==> src/rtl/mem_port_arbiter_if.sv <==
`default_nettype none
// ============================================================================
// Module      : mem_port_arbiter_if
// Description : Single-ported memory bus between the arbiter and the memory.
// Revision    : 1.0 - initial release
// ============================================================================
interface mem_port_arbiter_if;
    logic        mem_req;
    logic        mem_we;
    logic [31:0] mem_addr;
    logic [31:0] mem_wdata;
    logic [31:0] mem_rdata;
    logic        mem_ack;

    modport master (
        output mem_req, mem_we, mem_addr, mem_wdata,
        input  mem_rdata, mem_ack
    );

    modport slave (
        input  mem_req, mem_we, mem_addr, mem_wdata,
        output mem_rdata, mem_ack
    );
endinterface
`default_nettype wire

==> src/rtl/mem_port_arbiter.sv <==
`default_nettype none
// ============================================================================
// Module      : mem_port_arbiter
// Description : Sequences fetch then data access on one memory port and
//               pulses data_ready_mem once per pipeline step.
// Revision    : 1.0 - initial release
// ============================================================================
module mem_port_arbiter #(
    parameter int TIMEOUT = 256
) (
    input  wire logic        clk,
    input  wire logic        rstn,
    input  wire logic        core_start,
    input  wire logic        core_end,
    input  wire logic [31:0] pc_if,
    input  wire logic        memread_mem,
    input  wire logic        memwrite_mem,
    input  wire logic [31:0] alu_result_mem,
    input  wire logic [31:0] write_data_memory_mem,
    mem_port_arbiter_if.master mem,
    output logic [31:0]      instruction_if,
    output logic [31:0]      data_from_memory_mem,
    output logic             data_ready_mem,
    output logic             err_timeout,
    output logic [31:0]      step_count
);

    localparam logic [15:0] c_tmo_last = 16'(TIMEOUT - 1);

    typedef enum logic [1:0] {
        S_IDLE  = 2'd0,
        S_FETCH = 2'd1,
        S_DATA  = 2'd2,
        S_STEP  = 2'd3
    } state_t;

    state_t      r_state;
    state_t      w_next;
    logic [15:0] r_tmo_cnt;
    logic [31:0] r_instruction;
    logic [31:0] r_data;
    logic [31:0] r_step_count;
    logic        r_err_timeout;

    logic        w_access;
    logic        w_timeout;
    logic        w_done;
    logic [31:0] w_rdata;
    logic        w_run;

    always_comb begin
        w_access = (r_state == S_FETCH) || (r_state == S_DATA);
        w_timeout = w_access && !mem.mem_ack && (r_tmo_cnt == c_tmo_last);
        w_done = w_access && (mem.mem_ack || w_timeout);
        // A timed-out access completes with zero data
        w_rdata = mem.mem_ack ? mem.mem_rdata : 32'd0;
        w_run = core_start && !core_end;
    end

    always_comb begin
        w_next        = r_state;
        mem.mem_req   = 1'b0;
        mem.mem_we    = 1'b0;
        mem.mem_addr  = 32'd0;
        mem.mem_wdata = 32'd0;
        case (r_state)
            S_IDLE: begin
                if (w_run) w_next = S_FETCH;
            end
            S_FETCH: begin
                mem.mem_req  = 1'b1;
                mem.mem_addr = pc_if;
                if (w_done) w_next = (memread_mem || memwrite_mem) ? S_DATA : S_STEP;
            end
            S_DATA: begin
                mem.mem_req   = 1'b1;
                mem.mem_we    = memwrite_mem;
                mem.mem_addr  = alu_result_mem;
                mem.mem_wdata = write_data_memory_mem;
                if (w_done) w_next = S_STEP;
            end
            S_STEP: begin
                w_next = w_run ? S_FETCH : S_IDLE;
            end
            default: w_next = S_IDLE;
        endcase
    end

    always_ff @(posedge clk) begin
        if (!rstn) begin
            r_state       <= S_IDLE;
            r_tmo_cnt     <= 16'd0;
            r_instruction <= 32'd0;
            r_data        <= 32'd0;
            r_step_count  <= 32'd0;
            r_err_timeout <= 1'b0;
        end else begin
            r_state <= w_next;
            // Counter is zero whenever an access phase is entered
            if (w_access && !w_done) r_tmo_cnt <= r_tmo_cnt + 16'd1;
            else                     r_tmo_cnt <= 16'd0;
            if (w_timeout) r_err_timeout <= 1'b1;
            if ((r_state == S_FETCH) && w_done) r_instruction <= w_rdata;
            if ((r_state == S_DATA) && w_done && !memwrite_mem) r_data <= w_rdata;
            if (r_state == S_STEP) r_step_count <= r_step_count + 32'd1;
        end
    end

    assign instruction_if       = r_instruction;
    assign data_from_memory_mem = r_data;
    assign data_ready_mem       = (r_state == S_STEP);
    assign err_timeout          = r_err_timeout;
    assign step_count           = r_step_count;

endmodule
`default_nettype wire

==> src/flat_wrapper.sv <==
// flat-port wrapper written by rule: the top's interface ports become plain ports
module mem_port_arbiter_flat 
#(
    parameter int TIMEOUT = 256
)
  (clk, rstn, core_start, core_end, pc_if, memread_mem, memwrite_mem, alu_result_mem, write_data_memory_mem, instruction_if, data_from_memory_mem, data_ready_mem, err_timeout, step_count, mem_mem_req, mem_mem_we, mem_mem_addr, mem_mem_wdata, mem_mem_rdata, mem_mem_ack);
  mem_port_arbiter_if mem_i ();
  input  wire logic clk;
  input  wire logic rstn;
  input  wire logic core_start;
  input  wire logic core_end;
  input  wire logic [31:0] pc_if;
  input  wire logic memread_mem;
  input  wire logic memwrite_mem;
  input  wire logic [31:0] alu_result_mem;
  input  wire logic [31:0] write_data_memory_mem;
  output logic [31:0] instruction_if;
  output logic [31:0] data_from_memory_mem;
  output logic data_ready_mem;
  output logic err_timeout;
  output logic [31:0] step_count;
  output wire logic [$bits(mem_i.mem_req)-1:0] mem_mem_req;
  output wire logic [$bits(mem_i.mem_we)-1:0] mem_mem_we;
  output wire logic [$bits(mem_i.mem_addr)-1:0] mem_mem_addr;
  output wire logic [$bits(mem_i.mem_wdata)-1:0] mem_mem_wdata;
  input wire logic [$bits(mem_i.mem_rdata)-1:0] mem_mem_rdata;
  input wire logic [$bits(mem_i.mem_ack)-1:0] mem_mem_ack;
  assign mem_mem_req = mem_i.mem_req;
  assign mem_mem_we = mem_i.mem_we;
  assign mem_mem_addr = mem_i.mem_addr;
  assign mem_mem_wdata = mem_i.mem_wdata;
  assign mem_i.mem_rdata = mem_mem_rdata;
  assign mem_i.mem_ack = mem_mem_ack;
  mem_port_arbiter #(.TIMEOUT(TIMEOUT)) u_core (.clk(clk), .rstn(rstn), .core_start(core_start), .core_end(core_end), .pc_if(pc_if), .memread_mem(memread_mem), .memwrite_mem(memwrite_mem), .alu_result_mem(alu_result_mem), .write_data_memory_mem(write_data_memory_mem), .mem(mem_i), .instruction_if(instruction_if), .data_from_memory_mem(data_from_memory_mem), .data_ready_mem(data_ready_mem), .err_timeout(err_timeout), .step_count(step_count));
endmodule
==> config.mk <==
export PLATFORM = asap7
export DESIGN_NAME = mem_port_arbiter_flat
export DESIGN_NICKNAME = d
export VERILOG_FILES = /design/src/rtl/mem_port_arbiter_if.sv /design/src/rtl/mem_port_arbiter.sv /design/src/flat_wrapper.sv
export SDC_FILE = /design/constraint.sdc
export NUM_CORES = 1
export LEC_CHECK = 0
export ABC_AREA = 1
export BUFFER_PORTS_ARGS = -buffer_cell BUFx2_ASAP7_75t_R
export CORE_MARGIN = 2
export CORE_UTILIZATION = 40
export CORNER = BC
export CTS_CLUSTER_DIAMETER = 25
export DETAILED_ROUTE_END_ITERATION = 6
export GPL_ROUTABILITY_DRIVEN = 1
export PLACE_DENSITY = 0.72
export SLEW_MARGIN = 20
export SYNTH_ARGS = -nofsm -noshare
export SYNTH_HDL_FRONTEND = slang
export SYNTH_SLANG_ARGS = --single-unit
==> constraint.sdc <==
# times in ps, capacitances in fF
create_clock -name clk -period 210 [get_ports clk]
set_input_delay 21 -clock clk [delete_from_list [all_inputs] [get_ports clk]]
set_output_delay 21 -clock clk [all_outputs]
set_load 2 [all_outputs]
==> out/qor.csv, run 1 <==
stage;metric;value;unit
setup_path;startpoint type of the worst setup path;flop;
placement;I/O Buffers;298;
setup_path;Crit Path Class;flop to primary output;
clock_network;Longest Clk Path Bufs;2;
clock_network;htree depth;4;
power;pwr/cell area;20000;mW/mm^2
detailed_routing;antenna-violating nets left;0;
timing;worst rel slew slack;64.9;%
timing;clock skew;5.18;ps
timing;fin. max-slew vios;0;
power;Seq pwr share;32.3;%
grt;vias in the first global route;7672;
clock_network;CTS root buf;BUFx4;
timing;# setup viols final;65;
logic_synthesis;post-synthesis cell area;98.4;um^2
layout;Layout Nets;1320;
power;Int Power;1.93;mW
logic_synthesis;Seq/Total Area, Yosys;34.1;%
floorplan;Initial Util;41.0;%
layout;share of cells above drive strength 1;42.5;%
floorplan;I/O Pins;299;
logic_synthesis;post-synthesis register bit count;115;
power;total power;2.72;mW
detailed_routing;via count;8438;
clock_network;Clk pin slew, worst setup/hold paths;11;ps
power;Sw Share;29.1;%
power;Comb pwr share;25.5;%
job;Max Cap Viol;0;
layout;final non-filler cell total;1312;
detailed_routing;Wirelength per Cell;2.33;um
setup_path;crit-path max FO;4;
clock_network;CTS tree;done;
floorplan;core footprint;240;um^2
grt;gr usage total;9.11;%
setup_path;CP Capture Type;primary output;
floorplan;die area;387;um^2
logic_synthesis;Syn Nets;964;
placement;final HPWL from detailed placement;2420;um
timing;Slew @ Worst Pin;112;ps
layout;most frequent cells in the layout;305 x BUFx2, 129 x INVx1, 115 x DFFHQNx1;
clock_network;CTS Buf Count;17;
timing;post-route setup slack;-18.7;ps
status;status;complete, but fails checks;
detailed_routing;starting DRC count in detailed routing;93;
clock_network;Skew-Pair Late Insertion Delay;63;ps
power;Switch Pwr;0.790;mW
layout;most common cell after layout, fill and taps aside;BUFx2;
timing;Final Cycle Share;109;%
setup_path;reg2reg setup slack;4;ps
layout;fill count;1297;
setup_path;crit path DAT;208;ps
floorplan;Die Wd;19.7;um
grt;first-pass GRT wire length;4470;um
grt;total gr overflow;0;
timing;worst hold margin;2.05;ps
setup_path;Critical Path RT;189;ps
logic_synthesis;Cells after Synth;829;
floorplan;die height;19.7;um
timing;Hold Fails Final Rpt;0;
placement;Placed Instances;1224;
power;clock share of power;42.2;%
detailed_routing;First-pass DRT Iterations;3;
layout;antenna diode instance count;0;
logic_synthesis;yosys warns;1;
floorplan;# rows;57;
logic_synthesis;post-synth cell types;24;
logic_synthesis;Syn Area/Cell;0.119;um^2
clock_network;clk sinks;115;
power;LEAKAGE;88.9;nW
layout;Synth-to-Final Area Change;37.7;%
grt;largest net degree at the start of global routing;35;
timing;Achievable Freq;4370;MHz
power;Peak VDD IR;8070;uV
detailed_routing;Vias per Instance;6.43;
status;failing checks;setup timing;
detailed_routing;DRC;0;
timing;fin crit period;229;ps
detailed_routing;total wire length;3050;um
hold_path;min-delay worst type;input pin to flop;
timing;RSZ-0062 raised after global routing;true;
placement;GP Congestion;0.546;
==> cell usage after synthesis (all sizes together) <==
master,n,area [um^2]
NOR2,78,6.88
BUF,52,4.05
OAI21,78,9.10
DFFHQN,115,33.5
INV,132,5.77
AO22,32,4.20
OA211,2,0.233
AOI211,4,0.700
AND2,50,4.37
NAND2,106,9.27
NOR3,4,0.642
XNOR2,3,0.481
NAND3,12,1.92
AND4,4,0.408
OR2,2,0.175
OA21,7,0.714
AO21,14,1.22
XOR2,10,1.60
AND3,48,4.20
AOI21,76,8.86
==> final cells by class <==
class,instances,area [um^2],share of cell area (%)
well taps,114,3.32,2.45
clock buffers,22,5.15,3.80
inverters,132,5.85,4.32
flip-flops and latches,115,33.5,24.8
repair buffers,389,31.2,23.1
clock inverters,10,1.15,0.850
multi-input cells,530,55.2,40.8
==> layer usage <==
layer | track usage [%] | wire [um] | up-vias
M7 | 0 | 0 | -
M6 | 0 | 0 | 0
M5 | 2.33 | 119 | 2
M4 | 5.27 | 452 | 110
M3 | 17.9 | 1390 | 552
M2 | 19.0 | 1100 | 4425
M1 | - | - | 3349
==> registers in the layout, indices dropped and copies added, names as in the netlist <==
register                     cells
u_core.err_timeout               1
u_core.r_tmo_cnt                16
u_core.data_from_memory_mem     32
u_core.r_state                   2
u_core.step_count               32
u_core.instruction_if           32
==> cell families after synthesis <==
kind of cell	count (synthesis)	share of synthesized area, %
XOR/XNOR	13	2.12
AND/OR/NAND/NOR	304	28.3
flip-flops	115	34.1
buffers and inverters	184	9.99
AO/OA/AOI/OAI	213	25.5
==> power groups by stage <==
stage / combinational [mW] / clock, mW / sequential, mW
global route: 0.719 / 1.18 / 0.878
global placement: 0.572 / 0 / 0.906
CTS: 0.674 / 1.15 / 0.878
floorplan: 0.379 / 0 / 0.902
detailed placement: 0.573 / 0 / 0.906
finish: 0.692 / 1.15 / 0.877
==> what timing repair did <==
action	CTS	global route
cloned	1	3
setup buffers	12	3
pin swaps	3	5
endpoints found under the setup margin	65	82
hold buffers	36	3
gates resized for setup	54	16
hold endpoints to repair	69	5
==> worst paths after layout <==
kind	from	to	depth (start not counted)
hold reg to reg	u_core.step_count[22]	u_core.step_count[22]	1
setup reg to reg	u_core.r_state[0]	u_core.r_state[0]	13
hold / removal	mem_mem_rdata[1]	u_core.data_from_memory_mem[1]	5
setup / recovery	u_core.r_state[0]	mem_mem_addr[7]	8
==> metrics by stage <==
step | area [um^2] | util (%) | setup WS, ps | TNS, ps
2_1_floorplan | 98.4 | - | 0.317 | 0
3_3_place_gp | 123 | 51.2 | 14.7 | 0
3_5_place_dp | 123 | 51.2 | 13.4 | 0
4_1_cts | 134 | 55.9 | -19.7 | -793
5_1_grt | 135 | 56.4 | -27.2 | -1274
6_report | 135 | 56.4 | -18.7 | -733
==> critical path: stages (launching register included) <==
cell      delay [ps]
DFFHQNx1          39
BUFx3             17
INVx3              7
NAND2x2            9
INVx3              8
BUFx6f            15
BUFx3             15
AO22x1            19
BUFx3             15
No activity file was read; power rests on OpenSTA's default activity.
==> run 2, diff against run 1 <==
--- a/config.mk
+++ b/config.mk
@@ -5,7 +5,6 @@
 export SDC_FILE = /design/constraint.sdc
 export NUM_CORES = 1
 export LEC_CHECK = 0
-export ABC_AREA = 1
 export BUFFER_PORTS_ARGS = -buffer_cell BUFx2_ASAP7_75t_R
 export CORE_MARGIN = 2
 export CORE_UTILIZATION = 40
@@ -13,7 +12,7 @@
 export CTS_CLUSTER_DIAMETER = 25
 export DETAILED_ROUTE_END_ITERATION = 6
 export GPL_ROUTABILITY_DRIVEN = 1
-export PLACE_DENSITY = 0.72
+export PLACE_DENSITY = 0.74
 export SLEW_MARGIN = 20
 export SYNTH_ARGS = -nofsm -noshare
 export SYNTH_HDL_FRONTEND = slang
==> run 2 against run 1 <==
  * The run still ends with setup timing unresolved
  * Die area shrank 10%
  * Sequential share of layout area is 1.1 points higher
  * Via count decreased by 3.4%
  * Clock-buffer cell count up 5
  * Register-to-register slack got worse by 21 ps
  * Combinational power shrank 39%
  * Synthesized area is 13% lower
  * Worst setup slack gained 1.8 ps
  * Synthesized cell count decreased by 16%
  * Power down 14%
  * Largest cell class unchanged
==> out/qor.csv, run 2 <==
stage;metric;value;unit;change
setup_path;Critical Path RT;266;ps;+77 ps
timing;fin. max-slew vios;0;;unchanged
logic_synthesis;Syn Nets;833;;-14%
detailed_routing;First-pass DRT Iterations;3;;unchanged
detailed_routing;starting DRC count in detailed routing;142;;+53%
logic_synthesis;post-synthesis register bit count;115;;unchanged
layout;share of cells above drive strength 1;56.6;%;+14 points
power;Comb pwr share;18.0;%;-7.5 points
layout;Synth-to-Final Area Change;50.6;%;
clock_network;Clk pin slew, worst setup/hold paths;11;ps;about the same
logic_synthesis;ranking of synthesized cells by area;DFFHQNx1 39%, AND3x1 13%, AOI21x1 9.2%, OA21x2 8.1%, INVx1 5.3%;;
floorplan;die height;18.7;um;-5.2%
power;LEAKAGE;92.3;nW;+3.9%
setup_path;Crit Path Class;flop to flop;;
power;Int Power;1.77;mW;-7.9%
placement;Place WS;-9.79;ps;-23.2 ps
setup_path;CP Capture Type;flop;;
layout;most frequent cells in the layout;334 x BUFx2, 128 x AND3x1, 115 x DFFHQNx1;;
timing;clock skew;3.94;ps;-1.23 ps
status;failing checks;setup timing;;
clock_network;htree depth;4;;unchanged
layout;post-layout instance area;129;um^2;-4.4%
detailed_routing;DRC;0;;unchanged
detailed_routing;via count;8155;;-3.4%
logic_synthesis;area leader, netlist;DFFHQNx1;;
power;pwr/cell area;18100;mW/mm^2;-9.9%
timing;post-route setup slack;-16.9;ps;+1.83 ps
timing;Final Cycle Share;108;%;-0.87 points
setup_path;startpoint type of the worst setup path;flop;;
setup_path;crit path DAT;283;ps;+75 ps
clock_network;clk sinks;115;;unchanged
floorplan;core footprint;209;um^2;-13%
timing;# setup viols final;132;;+100%
placement;I/O Buffers;298;;unchanged
logic_synthesis;yosys warns;1;;unchanged
placement;Post-DP Area;112;um^2;-9.1%
job;Max Cap Viol;0;;unchanged
floorplan;Die Wd;18.7;um;-5.2%
detailed_routing;antenna-violating nets left;0;;unchanged
clock_network;Skew-Pair Late Insertion Delay;61;ps;-2 ps
clock_network;CTS Buf Count;17;;unchanged
placement;GP Congestion;0.592;;+8.4%
detailed_routing;M2 wire length;981;um;-11%
logic_synthesis;Syn Area/Cell;0.123;um^2;+3.8%
logic_synthesis;FFs w/ async S/R, synth;0;%;unchanged
grt;gr usage total;9.15;%;+0.039 points
detailed_routing;total wire length;2780;um;-9.1%
detailed_routing;Wirelength per Cell;2.25;um;-3.3%
power;Sw Share;24.2;%;-4.9 points
timing;Slew @ Worst Pin;208;ps;+95.2 ps
logic_synthesis;Cells after Synth;698;;-16%
grt;total gr overflow;0;;unchanged
setup_path;crit-path max FO;6;;+2
detailed_routing;Vias per Instance;6.61;;+2.8%
logic_synthesis;most frequent cell after synthesis;AND3x1;;
clock_network;Longest Clk Path Bufs;2;;unchanged
logic_synthesis;Top FF cell, synth;DFFHQNx1;;
floorplan;# rows;53;;-7.0%
status;status;complete, but fails checks;;
logic_synthesis;post-synthesis cell area;85.9;um^2;-13%
detailed_routing;M3 WL post-DR;1200;um;-13%
grt;largest net degree at the start of global routing;65;;+86%
logic_synthesis;post-synth cell types;29;;+21%
floorplan;die area;348;um^2;-10%
logic_synthesis;Commonest cells post-synth;129 x AND3x1, 115 x DFFHQNx1, 104 x INVx1;;
power;Peak VDD IR;7820;uV;-3.0%
logic_synthesis;area share of the largest cell type after synthesis;39.0;%;+4.9 points
detailed_routing;M4 WL post-DR;311;um;-31%
timing;Fin Setup TNS;-1549;ps;-815 ps
clock_network;CTS tree;done;;
timing;Hold Fails Final Rpt;0;;unchanged
hold_path;min-delay worst type;input pin to flop;;
logic_synthesis;Seq/Total Area, Yosys;39.0;%;+4.9 points
clock_network;CTS root buf;BUFx4;;
grt;first-pass GRT wire length;4090;um;-8.6%
timing;fin crit period;227;ps;-1.83 ps
placement;final HPWL from detailed placement;2050;um;-15%
floorplan;I/O Pins;299;;unchanged
grt;vias in the first global route;7577;;-1.2%
layout;most common cell after layout, fill and taps aside;BUFx2;;
power;Seq pwr share;36.8;%;+4.5 points
floorplan;Initial Util;41.2;%;+0.24 points
timing;RSZ-0062 raised after global routing;true;;
timing;Achievable Freq;4410;MHz;+0.81%
layout;Layout Nets;1251;;-5.2%
layout;antenna diode instance count;0;;unchanged
power;clock share of power;45.2;%;+3.0 points
power;Switch Pwr;0.566;mW;-28%
timing;worst rel slew slack;35.1;%;-30 points
-- run 2: cell count changes after synthesis, moves of 38 or more --
cell | before | now
AND2x2 | 50 | 12
AND3x1 | 48 | 129
NAND2x1 | 106 | 22
NOR2x1 | 77 | 3
OA21x2 | 7 | 68
OAI21x1 | 78 | 18
-- run 2: metal layers --
metal	vias to the layer above	part of all wire, %	GRT usage (%)
M1	3199	-	-
M2	4144	35	19.3
M3	576	43	16.6
M4	236	11	4.55
M5	0	10	4.77
M6	0	0	0
M7	-	0	0
-- run 2: area by class of cell --
| type | count | area [um^2] |
|---|---|---|
| multi-input combinational | 421 | 44.1 |
| clock inverter | 4 | 0.350 |
| timing repair buffer | 457 | 38.5 |
| tap | 106 | 3.09 |
| inverter | 104 | 4.65 |
| fill | 1093 | 79.2 |
| clock buffer | 27 | 5.23 |
| sequential | 115 | 33.5 |
-- run 2: final timing paths --
kind / to / slack, ps / depth (start not counted) / startpoint
max reg2reg: u_core.instruction_if[14] / -17 / 10 / u_core.r_state[0]
max: u_core.instruction_if[14] / -17 / 10 / u_core.r_state[0]
min: u_core.instruction_if[6] / 2 / 4 / mem_mem_rdata[6]
min reg2reg: u_core.step_count[22] / 44 / 1 / u_core.step_count[22]
-- run 2: repair_timing --
item | CTS | global route
gates cloned | 11 | 2
gates resized for setup | 123 | 20
hold endpoints to repair | 67 | 4
hold buffers | 67 | 3
setup buffers | 12 | 10
endpoints found under the setup margin | 120 | 171
pin swaps | 67 | 36
-- run 2: critical path, stage by stage (launching register included) --
cell,delay (ps)
DFFHQNx1,41
BUFx3,18
BUFx6f,13
BUFx6f,11
XOR2x2,23
AND4x1,27
AO31x2,20
BUFx6f,19
BUFx6f,18
AOI21x1,7
OA21x2,19
-- run 2: cell families after synthesis --
kind of cell    after synthesis  synth area share (%)
simple gates                217                  22.6
compound gates              194                  25.9
buf+inv                     163                  10.7
flops                       115                  39.0
xor+xnor                      9                  1.70
-- run 2: metrics by stage --
stage	hold slack, ps	util [%]	total power [mW]	instances
detailed placement	43.3	53.6	1.20	1099
global placement	43.0	53.6	1.20	1099
global route	0.675	62.0	2.39	1234
CTS	0.118	61.2	2.34	1220
floorplan	35.7	-	1.08	698
finish	1.73	62.0	2.34	1234
-- run 2: power groups by stage --
| stage | Combinational [mW] | Sequential [mW] | Clock (mW) |
|---|---|---|---|
| after floorplan | 0.190 | 0.886 | 0 |
| after global placement | 0.314 | 0.887 | 0 |
| after detailed placement | 0.315 | 0.887 | 0 |
| after CTS | 0.413 | 0.861 | 1.07 |
| after global routing | 0.436 | 0.861 | 1.09 |
| final | 0.420 | 0.861 | 1.06 |
==> run 3, diff against run 2 <==
--- a/config.mk
+++ b/config.mk
@@ -5,14 +5,14 @@
 export SDC_FILE = /design/constraint.sdc
 export NUM_CORES = 1
 export LEC_CHECK = 0
-export BUFFER_PORTS_ARGS = -buffer_cell BUFx2_ASAP7_75t_R
+export BUFFER_PORTS_ARGS = -buffer_cell BUFx4_ASAP7_75t_R
 export CORE_MARGIN = 2
-export CORE_UTILIZATION = 40
+export CORE_UTILIZATION = 45
 export CORNER = BC
 export CTS_CLUSTER_DIAMETER = 25
 export DETAILED_ROUTE_END_ITERATION = 6
 export GPL_ROUTABILITY_DRIVEN = 1
-export PLACE_DENSITY = 0.74
+export PLACE_DENSITY = 0.81
 export SLEW_MARGIN = 20
 export SYNTH_ARGS = -nofsm -noshare
 export SYNTH_HDL_FRONTEND = slang
==> run 3 against run 2 <==
  * The run still ends with setup timing unresolved
  * First-iteration DRC count is 25% higher
  * Clock skew is 0.58 ps lower
  * Non-clock buffer count is 26 lower
  * Sequential share of layout area is 1.2 points lower
  * Power is 3.6% higher
  * Clock-buffer cell count is 1 higher
  * Routed wire length is 1.2% higher
  * Largest cell class is now buffers
==> out/qor.csv, run 3 (same netlist as run 2, synthesis figures left out) <==
stage;metric;value;unit;change
placement;I/O Buffers;298;;unchanged
power;Peak VDD IR;6630;uV;-15%
clock_network;Skew-Pair Late Insertion Delay;61;ps;about the same
floorplan;Initial Util;46.4;%;+5.2 points
timing;fin. max-slew vios;0;;unchanged
grt;gr usage total;9.98;%;+0.84 points
layout;Synth-to-Final Area Change;58.2;%;
setup_path;crit path max-delay cell type;DFFHQNx1;;
placement;final HPWL from detailed placement;2130;um;+4.1%
grt;vias in the first global route;7382;;-2.6%
timing;worst rel slew slack;56.4;%;+21 points
layout;final non-filler cell total;1204;;-2.4%
clock_network;Longest Clk Path Bufs;2;;unchanged
clock_network;Clk pin slew, worst setup/hold paths;11;ps;about the same
setup_path;most used cell, CP;BUFx6f;;
layout;Layout Nets;1226;;-2.0%
power;Comb pwr share;19.0;%;+1.0 points
floorplan;# rows;50;;-5.7%
timing;Slew @ Worst Pin;139;ps;-68.1 ps
timing;post-route setup slack;-20.3;ps;-3.39 ps
floorplan;core footprint;185;um^2;-11%
floorplan;die height;17.8;um;-4.5%
power;LEAKAGE;99.9;nW;+8.3%
timing;RSZ-0062 raised after global routing;true;;
status;status;complete, but fails checks;;
grt;largest net degree at the start of global routing;65;;unchanged
detailed_routing;Vias per Instance;6.74;;+2.0%
detailed_routing;DRC;0;;unchanged
placement;GP Congestion;0.580;;-2.1%
timing;Hold Fails Final Rpt;0;;unchanged
setup_path;startpoint type of the worst setup path;flop;;
clock_network;CTS Buf Count;17;;unchanged
layout;antenna diode instance count;0;;unchanged
power;clock share of power;45.4;%;+0.2 points
clock_network;clk sinks;115;;unchanged
setup_path;Worst path max stage delay;41;ps;about the same
layout;most frequent cells in the layout;249 x BUFx4, 128 x AND3x1, 115 x DFFHQNx1;;
timing;Final Cycle Share;110;%;+1.6 points
timing;Achievable Freq;4340;MHz;-1.5%
layout;post-layout instance area;136;um^2;+5.0%
clock_network;htree depth;4;;unchanged
setup_path;Crit path buffers/inverters;4;;-1
power;pwr/cell area;17800;mW/mm^2;-1.3%
detailed_routing;antenna-violating nets left;0;;unchanged
setup_path;crit path DAT;209;ps;-73 ps
setup_path;Crit Path Class;flop to primary output;;
timing;clock skew;3.36;ps;-0.585 ps
setup_path;Critical Path RT;189;ps;-77 ps
detailed_routing;Wirelength per Cell;2.33;um;+3.7%
job;Max Cap Viol;0;;unchanged
status;failing checks;setup timing;;
placement;Post-DP Area;121;um^2;+7.8%
hold_path;min-delay worst type;input pin to flop;;
floorplan;Die Wd;17.8;um;-4.5%
hold_path;Hold Crit Depth;4;;unchanged
timing;fin crit period;230;ps;+3.39 ps
power;Sw Share;23.1;%;-1.1 points
setup_path;FF-to-FF Start;u_core.r_state[0];;
power;Seq pwr share;35.6;%;-1.2 points
placement;Placed Instances;1098;;-0.091%
clock_network;CTS tree;done;;
detailed_routing;total wire length;2810;um;+1.2%
detailed_routing;starting DRC count in detailed routing;178;;+25%
floorplan;I/O Pins;299;;unchanged
hold_path;worst hold start;mem_mem_rdata[0];;
grt;total gr overflow;0;;unchanged
timing;# setup viols final;151;;+14%
setup_path;CP Capture Type;primary output;;
setup_path;Worst R2R Path Depth;9;;-1
detailed_routing;First-pass DRT Iterations;3;;unchanged
layout;most common cell after layout, fill and taps aside;BUFx4;;
setup_path;Worst Setup SP;u_core.r_state[0];;
setup_path;CP top delay family;buffers and inverters;;
setup_path;Worst path depth;6;;-4
clock_network;CTS root buf;BUFx4;;
detailed_routing;via count;8114;;-0.50%
power;Switch Pwr;0.560;mW;-1.0%
power;Int Power;1.86;mW;+5.1%
setup_path;crit-path max FO;6;;unchanged
floorplan;die area;318;um^2;-8.8%
setup_path;critical path cell sequence;BUFx3 > BUFx6f > AND2x4 > BUFx6f > AO22x2 > BUFx6f;;
grt;first-pass GRT wire length;4050;um;-0.81%
layout;share of cells above drive strength 1;53.7;%;-2.9 points
placement;Place WS;-10.0;ps;-0.260 ps
## run 3: area by class of cell
type | instances | area (um^2)
Inverter | 104 | 4.58
Multi-Input combinational cell | 422 | 44.0
Fill cell | 909 | 49.2
Clock inverter | 4 | 0.292
Tap cell | 100 | 2.92
Timing Repair Buffer | 431 | 45.0
Sequential cell | 115 | 33.5
Clock buffer | 28 | 5.58
## run 3: worst paths after layout
path	to	slack (ps)
min reg2reg	u_core.step_count[22]	44
max	mem_mem_addr[14]	-20
min	u_core.instruction_if[0]	3
max reg2reg	u_core.instruction_if[10]	-19
## run 3: power by group through the flow
stage                     clock, mW  combinational, mW  sequential (mW)
after floorplan                   0              0.190            0.886
after global placement            0              0.376            0.886
after detailed placement          0              0.377            0.886
after CTS                      1.11              0.427            0.862
after global routing           1.13              0.476            0.862
final                          1.10              0.460            0.862
## run 3: layer usage
metal | vias to the layer above | routed length (um) | GRT usage, % | part of all wire [%]
M1 | 3153 | - | - | -
M2 | 4093 | 903 | 19.1 | 32
M3 | 613 | 1250 | 18.2 | 44
M4 | 255 | 367 | 6.11 | 13
M5 | 0 | 293 | 6.07 | 10
M6 | 0 | 0 | 0 | 0
M7 | - | 0 | 0 | 0
## run 3: stage by stage
stage	util (%)	hold WS, ps	power, mW	setup TNS (ps)
after floorplan	-	35.7	1.08	-53.4
after global placement	65.2	43.1	1.26	-26.0
after detailed placement	65.2	43.5	1.26	-62.3
after CTS	71.3	1.17	2.40	-1334
after global routing	73.4	0.112	2.47	-2776
final	73.4	3.04	2.42	-2018
## run 3: worst register-to-register path: cells and delay by family, from the launching register on
kind,cells,stage delay (ps)
AO/OA/AOI/OAI,3,55
XOR/XNOR,1,27
flip-flops,1,41
AND/OR/NAND/NOR,1,31
buffers and inverters,4,68
## run 3: timing repair
action                                  4_1_cts  5_1_grt
setup buffers                                 4       19
resized for setup                            94       32
pin swaps                                    26       72
hold buffers                                 37        2
hold endpoints to repair                     88        2
gates cloned                                  3        9
endpoints found under the setup margin       79      156
